**config.mk**
```make
export PLATFORM = ihp-sg13g2
export DESIGN_NAME = nfa_chain_engine
export DESIGN_NICKNAME = d
export VERILOG_FILES = /design/src/rtl/nfa_chain_engine.sv
export SDC_FILE = /design/constraint.sdc
export NUM_CORES = 1
export LEC_CHECK = 0
export BUFFER_PORTS_ARGS = -buffer_cell sg13g2_buf_2
export CORE_ASPECT_RATIO = 1.4
export CORE_UTILIZATION = 55
export DETAILED_ROUTE_END_ITERATION = 10
export PLACE_DENSITY = 0.81
export SYNTH_ARGS = -nofsm -noshare
export SYNTH_HDL_FRONTEND = slang
export SYNTH_SLANG_ARGS = --single-unit
```
**constraint.sdc**
```tcl
create_clock -name clk -period 1.6 [get_ports clk]
set_clock_uncertainty 0.2 [all_clocks]
set_input_delay 0.08 -clock clk [delete_from_list [all_inputs] [get_ports clk]]
set_output_delay 0.08 -clock clk [all_outputs]
set_load 0.02 [all_outputs]
```
**src/rtl/nfa_chain_engine.sv**
```systemverilog
`default_nettype none
// +---------------------------------------------------------------------------+
// | Module   : nfa_chain_engine                                               |
// | Purpose  : Literal-chain NFA matcher over a pre-decoded char-class bus,    |
// |            with optional self-loops, anchoring, sticky/pulse match,       |
// |            saturating match counter and first-match byte offset.          |
// | Revision : 1.0  initial release                                           |
// +---------------------------------------------------------------------------+
module nfa_chain_engine #(
  parameter int                            CLASS_W   = 8,
  parameter int                            STATE_CNT = 4,
  parameter int                            IDX_W     = 3,
  parameter logic [STATE_CNT*IDX_W-1:0]    CLASS_SEL = {3'd3, 3'd2, 3'd1, 3'd0},
  parameter logic [STATE_CNT-1:0]          LOOP_MASK = 4'b0100,
  parameter bit                            ANCHORED  = 1'b0,
  parameter bit                            STICKY    = 1'b1,
  parameter int                            CNT_W     = 8,
  parameter int                            OFF_W     = 16
) (
  input  logic               clk,
  input  logic               rst_n,
  input  logic               sod,
  input  logic               en,
  input  logic [CLASS_W-1:0] cls_in,
  output logic               match,
  output logic               match_pulse,
  output logic [CNT_W-1:0]   match_cnt,
  output logic [OFF_W-1:0]   match_off,
  output logic               off_valid,
  output logic               busy
);

  logic [STATE_CNT:1] r_state;
  logic [STATE_CNT:1] w_state_nxt;
  logic [STATE_CNT:1] w_cls;
  logic               r_first;
  logic [OFF_W-1:0]   r_pos;
  logic               r_match_pulse;
  logic               r_match;
  logic [CNT_W-1:0]   r_match_cnt;
  logic [OFF_W-1:0]   r_match_off;
  logic               r_off_valid;
  logic               w_start;
  logic               w_hit;

  assign w_start = ANCHORED ? r_first : 1'b1;

  generate
    for (genvar gi = 1; gi <= STATE_CNT; gi++) begin : g_state
      localparam int c_idx = int'(CLASS_SEL[(gi-1)*IDX_W +: IDX_W]);

      // Out-of-range class indices tie the state off permanently.
      if (c_idx < CLASS_W) begin : g_cls_in
        assign w_cls[gi] = cls_in[c_idx];
      end else begin : g_cls_off
        assign w_cls[gi] = 1'b0;
      end

      if (gi == 1) begin : g_head
        assign w_state_nxt[gi] = w_cls[gi] & (w_start | (LOOP_MASK[gi-1] & r_state[gi]));
      end else begin : g_link
        assign w_state_nxt[gi] = w_cls[gi] & (r_state[gi-1] | (LOOP_MASK[gi-1] & r_state[gi]));
      end
    end
  endgenerate

  assign w_hit = w_state_nxt[STATE_CNT];

  // Reset leaves first pending so anchored rules can fire on the first byte afterwards.
  always_ff @(posedge clk or negedge rst_n) begin
    if (!rst_n) begin
      r_state       <= '0;
      r_first       <= 1'b1;
      r_pos         <= '0;
      r_match_pulse <= 1'b0;
      r_match       <= 1'b0;
      r_match_cnt   <= '0;
      r_match_off   <= '0;
      r_off_valid   <= 1'b0;
    end else if (sod) begin
      r_state       <= '0;
      r_first       <= 1'b1;
      r_pos         <= '0;
      r_match_pulse <= 1'b0;
      r_match       <= 1'b0;
      r_match_cnt   <= '0;
      r_match_off   <= '0;
      r_off_valid   <= 1'b0;
    end else if (en) begin
      r_state       <= w_state_nxt;
      r_first       <= 1'b0;
      r_match_pulse <= w_hit;
      r_match       <= r_match | w_hit;
      if (w_hit && (r_match_cnt != {CNT_W{1'b1}})) begin
        r_match_cnt <= r_match_cnt + 1'b1;
      end
      if (w_hit && !r_off_valid) begin
        r_match_off <= r_pos;
        r_off_valid <= 1'b1;
      end
      if (r_pos != {OFF_W{1'b1}}) begin
        r_pos <= r_pos + 1'b1;
      end
    end else begin
      r_match_pulse <= 1'b0;
    end
  end

  generate
    if (STICKY) begin : g_sticky
      assign match = r_match;
    end else begin : g_pulse
      assign match = r_match_pulse;
    end
  endgenerate

  assign match_pulse = r_match_pulse;
  assign match_cnt   = r_match_cnt;
  assign match_off   = r_match_off;
  assign off_valid   = r_off_valid;
  assign busy        = |r_state;

endmodule
`default_nettype wire

```
==> results of run 1 <==
## worst paths after layout
kind                                                 end  slack [ps]  cells past startpoint
worst max-delay path              r_state[1]$_DFFE_PN0P_         100                      7
worst min-delay path            match_off[7]$_DFFE_PN0P_          80                      2
worst max register to register      r_pos[0]$_DFFE_PN0P_         190                      6
worst min register to register  match_off[7]$_DFFE_PN0P_          80                      2
max in group asynchronous          r_pos[13]$_DFFE_PN0P_         480                      4
min in group asynchronous       match_off[1]$_DFFE_PN0P_         260                      2
## cell type report
class                           count  area, µm²  area share, %
Sequential cell                    47       2300           50.0
Multi-Input combinational cell    142       1410           30.6
Timing Repair Buffer               65        630           13.7
Clock buffer                        9        131           2.84
Inverter                           23        125           2.72
Clock inverter                      1       5.44          0.118
## logic make-up (layout without fill, tap and decap cells)
family / Yosys count / count (layout) / synth area share [%]
mux: 3 / 3 / 1.38
compound gates: 47 / 47 / 10.9
simple gates: 77 / 77 / 17.9
buf+inv: 33 / 98 / 6.06
flops: 47 / 47 / 58.3
xor+xnor: 15 / 15 / 5.51
## per-stage QoR
| step | util, % | setup WS, ps | power (W) | area, µm² | cells |
|---|---|---|---|---|---|
| final | 65.9 | 103 | 0.00212 | 4600 | 287 |
| after global routing | 65.9 | 1.36 | 0.00218 | 4600 | 287 |
| after floorplan | - | 454 | 0.00165 | 3950 | 222 |
| after CTS | 65.9 | 160 | 0.00213 | 4600 | 287 |
| after detailed placement | 61.6 | 199 | 0.00168 | 4300 | 267 |
| after global placement | 61.6 | 246 | 0.00168 | 4300 | 267 |
## state kept, by name, summed over array words and instances, names as in the netlist
register     flops
match_pulse      1
match_off       16
r_state          4
r_pos           16
off_valid        1
match_cnt        8
match            1
## cells in the mapped netlist (all sizes together)
cell type,n
mux2,3
and3,2
or4,2
inv,23
dfrbpq,47
nor4,6
nor2b,2
a21oi,10
xnor2,15
nand3,9
and2,1
buf,10
nor3,7
nand4,5
o21ai,37
nand2,29
nor2,11
and4,3
## routing by layer
layer	part of all wire [%]	vias up
Metal5	0	-
Metal1	-	915
Metal3	42	13
Metal4	1.0	0
Metal2	57	799
## repair_timing
action                    CTS  global route
setup buffers               0             0
hold endpoints to repair   24             0
hold buffers               10             0
resized for setup           0             0
## worst max-delay path, delay by kind of cell
| family | cells | cell delay, ps |
|---|---|---|
| buffers and inverters | 5 | 1150 |
| AO/OA/AOI/OAI | 1 | 90 |
| AND/OR/NAND/NOR | 1 | 80 |
## where the power goes
group          internal (W)  switching, W
clock              0.000208      0.000241
combinational     0.0000288     0.0000448
sequential          0.00159    0.00000581
total               0.00183      0.000291
==> impl_metrics.csv, run 1 <==
group,metric,value,unit
route,drtAntennaViolNets,0,
clocking,clk_latency,230,ps
timing,post-route-period-util,93.6,%
setup_path,critPathKind,"primary input to register",
grt,antenna_found_initial,0,
power_and_ir_drop,p_per_area,461,nW/µm²
timing,tightest_slew,228,ps
layout,layout_common_cells,"dfrbpq_1 (47), o21ai_1 (37), buf_2 (37), nand2_1 (26), inv_1 (24)",
setup_path,worstPathArrival,1410,ps
clocking,cts_max_level,3,
grt,grt_pass1_wl,10600,µm
route,wire_per_inst,23.1,µm
grt,metal4_usage,0,%
route,drc_errors,0,
route,dr.pass1.iters,4,
clocking,cts_inserted_buffers,9,
clocking,cts_tree,"done",
setup_path,cp_max_fo,8,
yosys,ys_top_cells_by_area,"dfrbpq_1 (58%), o21ai_1 (8.5%), xnor2_1 (5.5%)",
floorplan,tap_cells,0,
layout,fillers,339,
clocking,clock_path_buffers,2,
floorplan,coreArea,6980,µm²
grt,grt_max_degree,9,
setup_path,r2r_start,"r_pos[0]$_DFFE_PN0P_",
yosys,synth-seq-cells,47,
floorplan,die_w,107,µm
placed_design,gp_congestion,0.486,
yosys,netlist_instances,222,
timing,rsz0062_at_grt,"false",
layout,syn_to_final_growth,16.5,%
min_path,min_from,"match_off[7]$_DFFE_PN0P_",
layout,drive_above_1_share,18.1,%
yosys,syn_area,3950,µm²
grt,grt_overflow_total,0,
clocking,clk_pin_slew_worst_paths,40,ps
setup_path,endpoint_kind,"register",
timing,setup_viol,0,
clocking,clock_sinks,47,
grt,grt_use_total,6.85,%
power_and_ir_drop,p_leak,175,nW
run,maxCapViolCount,0,
setup_path,cpPeakStageDelay,390,ps
floorplan,dieArea,14400,µm²
floorplan,rows,26,
power_and_ir_drop,peakVddDrop,3.44,mV
grt,grtUsagemetal2,17.9,%
timing,maxClockFrequency,668,MHz
timing,max_slew_margin,90.9,%
setup_path,crit_required,1510,ps
route,drtIter0Drc,117,
route,drt-vias-per-instance,6.02,
timing,fin_tns_setup,0,ps
timing,fin_hold_ws,82.6,ps
route,drt_wl_total,6640,µm
clocking,clockRootBuffer,"buf_4",
yosys,synthDistinctLibCells,25,
yosys,synth.net_count,234,
min_path,hp-class,"register to register",
route,wl_metal3,2800,µm
route,metal4_length,69,µm
yosys,ys_seq_area_share,58.3,%
timing,drv_fanout,0,
timing,fin_crit,1500,ps
setup_path,critPathLaunchType,"primary input",
floorplan,die_y,135,µm
setup_path,path_cells,"dlygate4sd3_1 > buf_2 > buf_1 > inv_1 > nand2_1 > a21oi_1 > dlygate4sd3_1",
floorplan,initial_utilization,56.6,%
yosys,yosysTopAreaCell,"dfrbpq_1",
placed_design,portBuffers,35,
route,dr_total_vias,1727,
route,drt-metal2-wl,3770,µm
setup_path,worstSetupStartpoint,"en",
yosys,synth_top_area_share,58.3,%
timing,slew_violations,0,
timing,hold_viol_final,0,
status,outcome,"completed",
grt,busiest_layer,"Metal2",
grt,grt_pass1_vias,1714,
placed_design,hpwl,4960,µm
setup_path,cp_common_cell,"dlygate4sd3_1",
yosys,ys_warn_count,1,
setup_path,crit_slowest_cell,"dlygate4sd3_1",
layout,antennaDiodeCount,0,
yosys,syn_area_per_cell,17.8,µm²
layout,layout_commonest_cell,"dfrbpq_1",
layout,final_nets,300,
grt,use_metal3,10.3,%
floorplan,ios,40,
(Power assumes the default switching activity.)
==> run 2, diff against run 1 <==
Settings changed: PLACE_DENSITY 0.81 to 0.82.
==> impl_metrics.csv, run 2 (same netlist as run 1, synthesis figures left out) <==
group,metric,value,unit
status,outcome,"completed",
layout,layout_commonest_cell,"dfrbpq_1",
route,wire_per_inst,22.9,µm
timing,post-route-period-util,88.6,%
floorplan,rows,26,
timing,drv_fanout,0,
power_and_ir_drop,p_leak,170,nW
route,drtIter0Drc,106,
clocking,clock_sinks,47,
placed_design,gp_congestion,0.485,
layout,final_nets,302,
floorplan,tap_cells,0,
grt,grt_max_degree,9,
setup_path,critPathKind,"primary input to register",
route,dr.pass1.iters,4,
placed_design,place_inst,270,
grt,antenna_found_initial,0,
setup_path,path_cells,"dlygate4sd3_1 > buf_2 > buf_1 > inv_1 > nor4_1 > xnor2_1 > o21ai_1",
floorplan,ios,40,
placed_design,hpwl,4980,µm
timing,hold_viol_final,0,
power_and_ir_drop,p_sw,0.000289,W
layout,layout_common_cells,"dfrbpq_1 (47), o21ai_1 (37), buf_2 (37), nand2_1 (26), inv_1 (24)",
clocking,clk_pin_slew_worst_paths,50,ps
clocking,clock_path_buffers,2,
setup_path,crit_slowest_cell,"dlygate4sd3_1",
setup_path,crit_required,1510,ps
timing,setup_viol,0,
clocking,cts_tree,"done",
clocking,postCtsResizedCells,0,
power_and_ir_drop,swShare,13.6,%
power_and_ir_drop,combPwrFrac,3.4,%
floorplan,die_y,135,µm
power_and_ir_drop,seqPwrFrac,75.4,%
route,metal4_length,94,µm
floorplan,initial_utilization,56.6,%
setup_path,cp_max_fo,8,
setup_path,endpoint_kind,"register",
setup_path,worstPathArrival,1330,ps
route,drc_errors,0,
route,wl_metal3,2710,µm
power_and_ir_drop,peakVddDrop,3.14,mV
grt,grt_pass1_vias,1812,
clocking,cts_max_level,3,
route,drt_wl_total,6630,µm
timing,max_slew_margin,91.0,%
grt,grt_overflow_total,0,
clocking,clockRootBuffer,"buf_4",
floorplan,coreArea,6980,µm²
power_and_ir_drop,p_clk_share,21.1,%
timing,maxClockFrequency,705,MHz
setup_path,cpPeakStageDelay,350,ps
timing,fin_crit,1420,ps
grt,grt_use_total,6.93,%
route,drt-vias-per-instance,5.90,
layout,syn_to_final_growth,16.6,%
timing,slew_violations,0,
floorplan,die_w,107,µm
timing,fin_tns_setup,0,ps
placed_design,portBuffers,35,
floorplan,dieArea,14400,µm²
clocking,cts_inserted_buffers,9,
route,drtAntennaViolNets,0,
route,drt-metal2-wl,3820,µm
timing,tightest_slew,225,ps
timing,rsz0062_at_grt,"false",
power_and_ir_drop,p_int,0.00183,W
setup_path,critPathLaunchType,"primary input",
clocking,clk_latency,230,ps
layout,drive_above_1_share,18.0,%
min_path,hp-class,"register to register",
run,maxCapViolCount,0,
route,dr_total_vias,1706,
layout,antennaDiodeCount,0,
layout,finalNonFillerCells,289,
power_and_ir_drop,p_per_area,460,nW/µm²
grt,grt_pass1_wl,10900,µm
==> run 2: critical path, delay by kind of cell <==
kind                   cells  cell delay [ps]
AO/OA/AOI/OAI              1               70
AND/OR/NAND/NOR            1              230
buffers and inverters      4              810
XOR/XNOR                   1              140
==> run 2: path summary, 6_finish.rpt <==
kind	slack, ps	end	cells past startpoint	start
min in group asynchronous	250	match_cnt[1]$_DFFE_PN0P_	2	rst_n
setup reg to reg	200	r_pos[3]$_DFFE_PN0P_	5	r_pos[9]$_DFFE_PN0P_
setup / recovery	180	r_pos[9]$_DFFE_PN0P_	7	en
hold / removal	90	match_off[1]$_DFFE_PN0P_	2	match_off[1]$_DFFE_PN0P_
hold reg to reg	90	match_off[1]$_DFFE_PN0P_	2	match_off[1]$_DFFE_PN0P_
max in group asynchronous	500	r_pos[12]$_DFFE_PN0P_	4	rst_n
==> run 2: power groups by stage <==
stage	registers (W)	logic [W]	clock network [W]
floorplan	0.00162	0.0000284	0
global placement	0.00162	0.0000607	0
detailed placement	0.00162	0.0000626	0
CTS	0.00160	0.0000732	0.000460
global route	0.00160	0.0000806	0.000508
finish	0.00160	0.0000728	0.000448
==> run 2: layout make-up <==
class | count | area (µm²)
Clock buffer | 9 | 131
Clock inverter | 1 | 5.44
Fill cell | 354 | 2370
Inverter | 23 | 125
Multi-Input combinational cell | 142 | 1410
Sequential cell | 47 | 2300
Timing Repair Buffer | 67 | 635
==> run 2: per-stage QoR <==
step / setup WS [ps] / utilization, % / hold slack (ps) / area (µm²) / total power (W)
detailed placement: 229 / 62.0 / 57.1 / 4330 / 0.00168
floorplan: 454 / - / -58.2 / 3950 / 0.00165
finish: 182 / 66.0 / 86.5 / 4610 / 0.00212
global placement: 261 / 62.0 / 53.6 / 4330 / 0.00168
global route: 84.1 / 66.0 / 106 / 4610 / 0.00218
CTS: 192 / 66.0 / 89.8 / 4610 / 0.00213
==> run 2: what timing repair did <==
action                    in CTS  in global routing
hold buffers                   9                  0
hold endpoints to repair      28                  0
setup buffers                  0                  0
==> run 2: layer usage <==
| metal | share of wire [%] | track usage (%) | vias to the layer above |
|---|---|---|---|
| Metal1 | - | - | 923 |
| Metal3 | 41 | 10.1 | 25 |
| Metal4 | 1.4 | 0 | 4 |
| Metal5 | 0.090 | 0 | - |
| Metal2 | 58 | 18.6 | 754 |
==> run 3, diff against run 2 <==
Settings changed: CORE_UTILIZATION 55 to 50, PLACE_DENSITY 0.82 to 0.78.
Clock period 1.6 ns to 1.2 ns, I/O delays scaled along.
==> impl_metrics.csv, run 3 (same netlist as run 1, synthesis figures left out) <==
group,metric,value,unit
status,outcome,"finished with violations",
status,violations,"setup timing",
grt,grt_overflow_total,0,
route,drt-vias-per-instance,5.66,
route,drc_errors,0,
setup_path,cp_max_fo,8,
power_and_ir_drop,seqPwrFrac,75.1,%
timing,drv_fanout,0,
timing,rsz0062_at_grt,"true",
timing,tightest_slew,231,ps
route,dr.pass1.iters,4,
placed_design,place_inst,292,
layout,fillers,380,
clocking,clk_latency,230,ps
setup_path,rrSetupSlack,-40,ps
min_path,hp-class,"primary input to register",
timing,layout_setup_ws,-41.5,ps
power_and_ir_drop,p_clk_share,21.1,%
timing,hold_viol_final,0,
setup_path,worstPathArrival,1140,ps
setup_path,r2r_start,"r_pos[1]$_DFFE_PN0P_",
min_path,min_from,"cls_in[3]",
floorplan,die_y,140,µm
timing,fin_tns_setup,-88.9,ps
layout,layout_common_cells,"dfrbpq_1 (43), buf_1 (43), buf_2 (40), o21ai_1 (37), nand2_1 (26)",
floorplan,ios,40,
placed_design,hpwl,5240,µm
setup_path,worstSetupStartpoint,"r_pos[1]$_DFFE_PN0P_",
floorplan,coreArea,7590,µm²
route,wire_per_inst,22.0,µm
timing,slew_violations,0,
layout,multi_input_area,1480,µm²
floorplan,dieArea,15400,µm²
layout,syn_to_final_growth,26.5,%
grt,antenna_found_initial,0,
grt,grt_max_degree,9,
setup_path,endpoint_kind,"register",
clocking,clock_path_buffers,2,
placed_design,gp_congestion,0.487,
power_and_ir_drop,totalPowerFinal,0.00284,W
clocking,cts_inserted_buffers,9,
layout,regArea,2310,µm²
layout,final_area,5000,µm²
clocking,cts.hold.buffers_added,11,
timing,maxClockFrequency,805,MHz
setup_path,r2r_cells,6,
power_and_ir_drop,combPwrFrac,3.8,%
placed_design,placedInstanceArea,4520,µm²
timing,setup_viol,8,
route,drtAntennaViolNets,0,
floorplan,initial_utilization,52.0,%
setup_path,crit_required,1100,ps
layout,final_nets,335,
clocking,cts_max_level,3,
route,dr_total_vias,1821,
layout,postLayoutCoreUtil,65.8,%
power_and_ir_drop,swShare,13.8,%
setup_path,critPathLaunchType,"register",
clocking,cts_tree,"done",
setup_path,r2r-end,"r_pos[12]$_DFFE_PN0P_",
power_and_ir_drop,p_sw,0.000391,W
timing,fin_crit,1240,ps
layout,finalNonFillerCells,322,
timing,max_slew_margin,90.8,%
power_and_ir_drop,p_per_area,568,nW/µm²
layout,drive_above_1_share,23.0,%
run,maxCapViolCount,0,
floorplan,tap_cells,0,
grt,grt_pass1_vias,1798,
setup_path,endpoint,"r_pos[12]$_DFFE_PN0P_",
floorplan,rows,27,
clocking,clock_sinks,47,
floorplan,die_w,110,µm
placed_design,portBuffers,35,
clocking,clockRootBuffer,"buf_4",
route,drt_wl_total,7100,µm
route,drtIter0Drc,130,
timing,post-route-period-util,103,%
setup_path,critPathKind,"register to register",
power_and_ir_drop,p_leak,188,nW
clocking,clk_pin_slew_worst_paths,50,ps
grt,grt_use_total,6.50,%
layout,antennaDiodeCount,0,
grt,grt_pass1_wl,11000,µm
power_and_ir_drop,peakVddDrop,7.52,mV
power_and_ir_drop,p_int,0.00245,W
-- run 3: changes by cell type in the layout (fill, tap and decap cells not counted), sizes merged --
| cell | previous run | this run |
|---|---|---|
| dlygate4sd2 | 0 | 1 |
| dlygate4sd3 | 9 | 10 |
| buf | 67 | 98 |
-- run 3: final cells by class --
cell class / count / area share (%)
clock buffers: 9 / 2.61
repair buffers: 100 / 19.0
clock inverters: 1 / 0.109
flip-flops and latches: 47 / 46.2
multi-input cells: 142 / 29.6
inverters: 23 / 2.50
-- run 3: worst min-delay path by stage --
stage / end / slack, ps / cells after the start
after floorplan: match_pulse$_DFF_PN0_ / -80 / 1
after global placement: r_state[1]$_DFFE_PN0P_ / 40 / 3
after detailed placement: r_state[1]$_DFFE_PN0P_ / 40 / 3
after CTS: match_cnt[6]$_DFFE_PN0P_ / -9 / 4
after global routing: match_cnt[6]$_DFFE_PN0P_ / -6 / 4
final: match_cnt[6]$_DFFE_PN0P_ / 5 / 4
-- run 3: routing by layer --
layer | track usage (%) | wire (µm) | vias to the layer above
Metal1 | - | - | 995
Metal2 | 18.5 | 4170 | 798
Metal3 | 8.81 | 2810 | 28
Metal4 | 0 | 113 | 0
Metal5 | 0 | 0 | -
-- run 3: worst max-delay path, cell delays in order (launching register included) --
cell      delay (ps)
dfrbpq_2         210
nand4_1          130
buf_4            130
buf_1             90
nor4_2           160
xnor2_1          120
o21ai_1           70
-- run 3: timing repair --
action                                  in CTS  in global routing
endpoints found under the setup margin      14                 31
resized for setup                            1                 17
pin swaps                                    1                  7
endpoints found under the hold margin       22                  1
setup buffers                                1                  8
-- run 3: power groups by stage --
stage	Sequential, W	Clock (W)	Combinational, W
final	0.00213	0.000599	0.000107
after global routing	0.00213	0.000666	0.000119
after detailed placement	0.00216	0	0.0000902
after floorplan	0.00216	0	0.0000379
after global placement	0.00216	0	0.0000866
after CTS	0.00213	0.000617	0.000106
-- run 3: metrics by stage --
stage	worst slack [ps]	hold slack, ps
after floorplan	53.7	-78.2
after global placement	6.54	35.2
after detailed placement	-34.6	38.6
after CTS	-17.9	-9.37
after global routing	-78.7	-5.65
final	-41.5	5.44
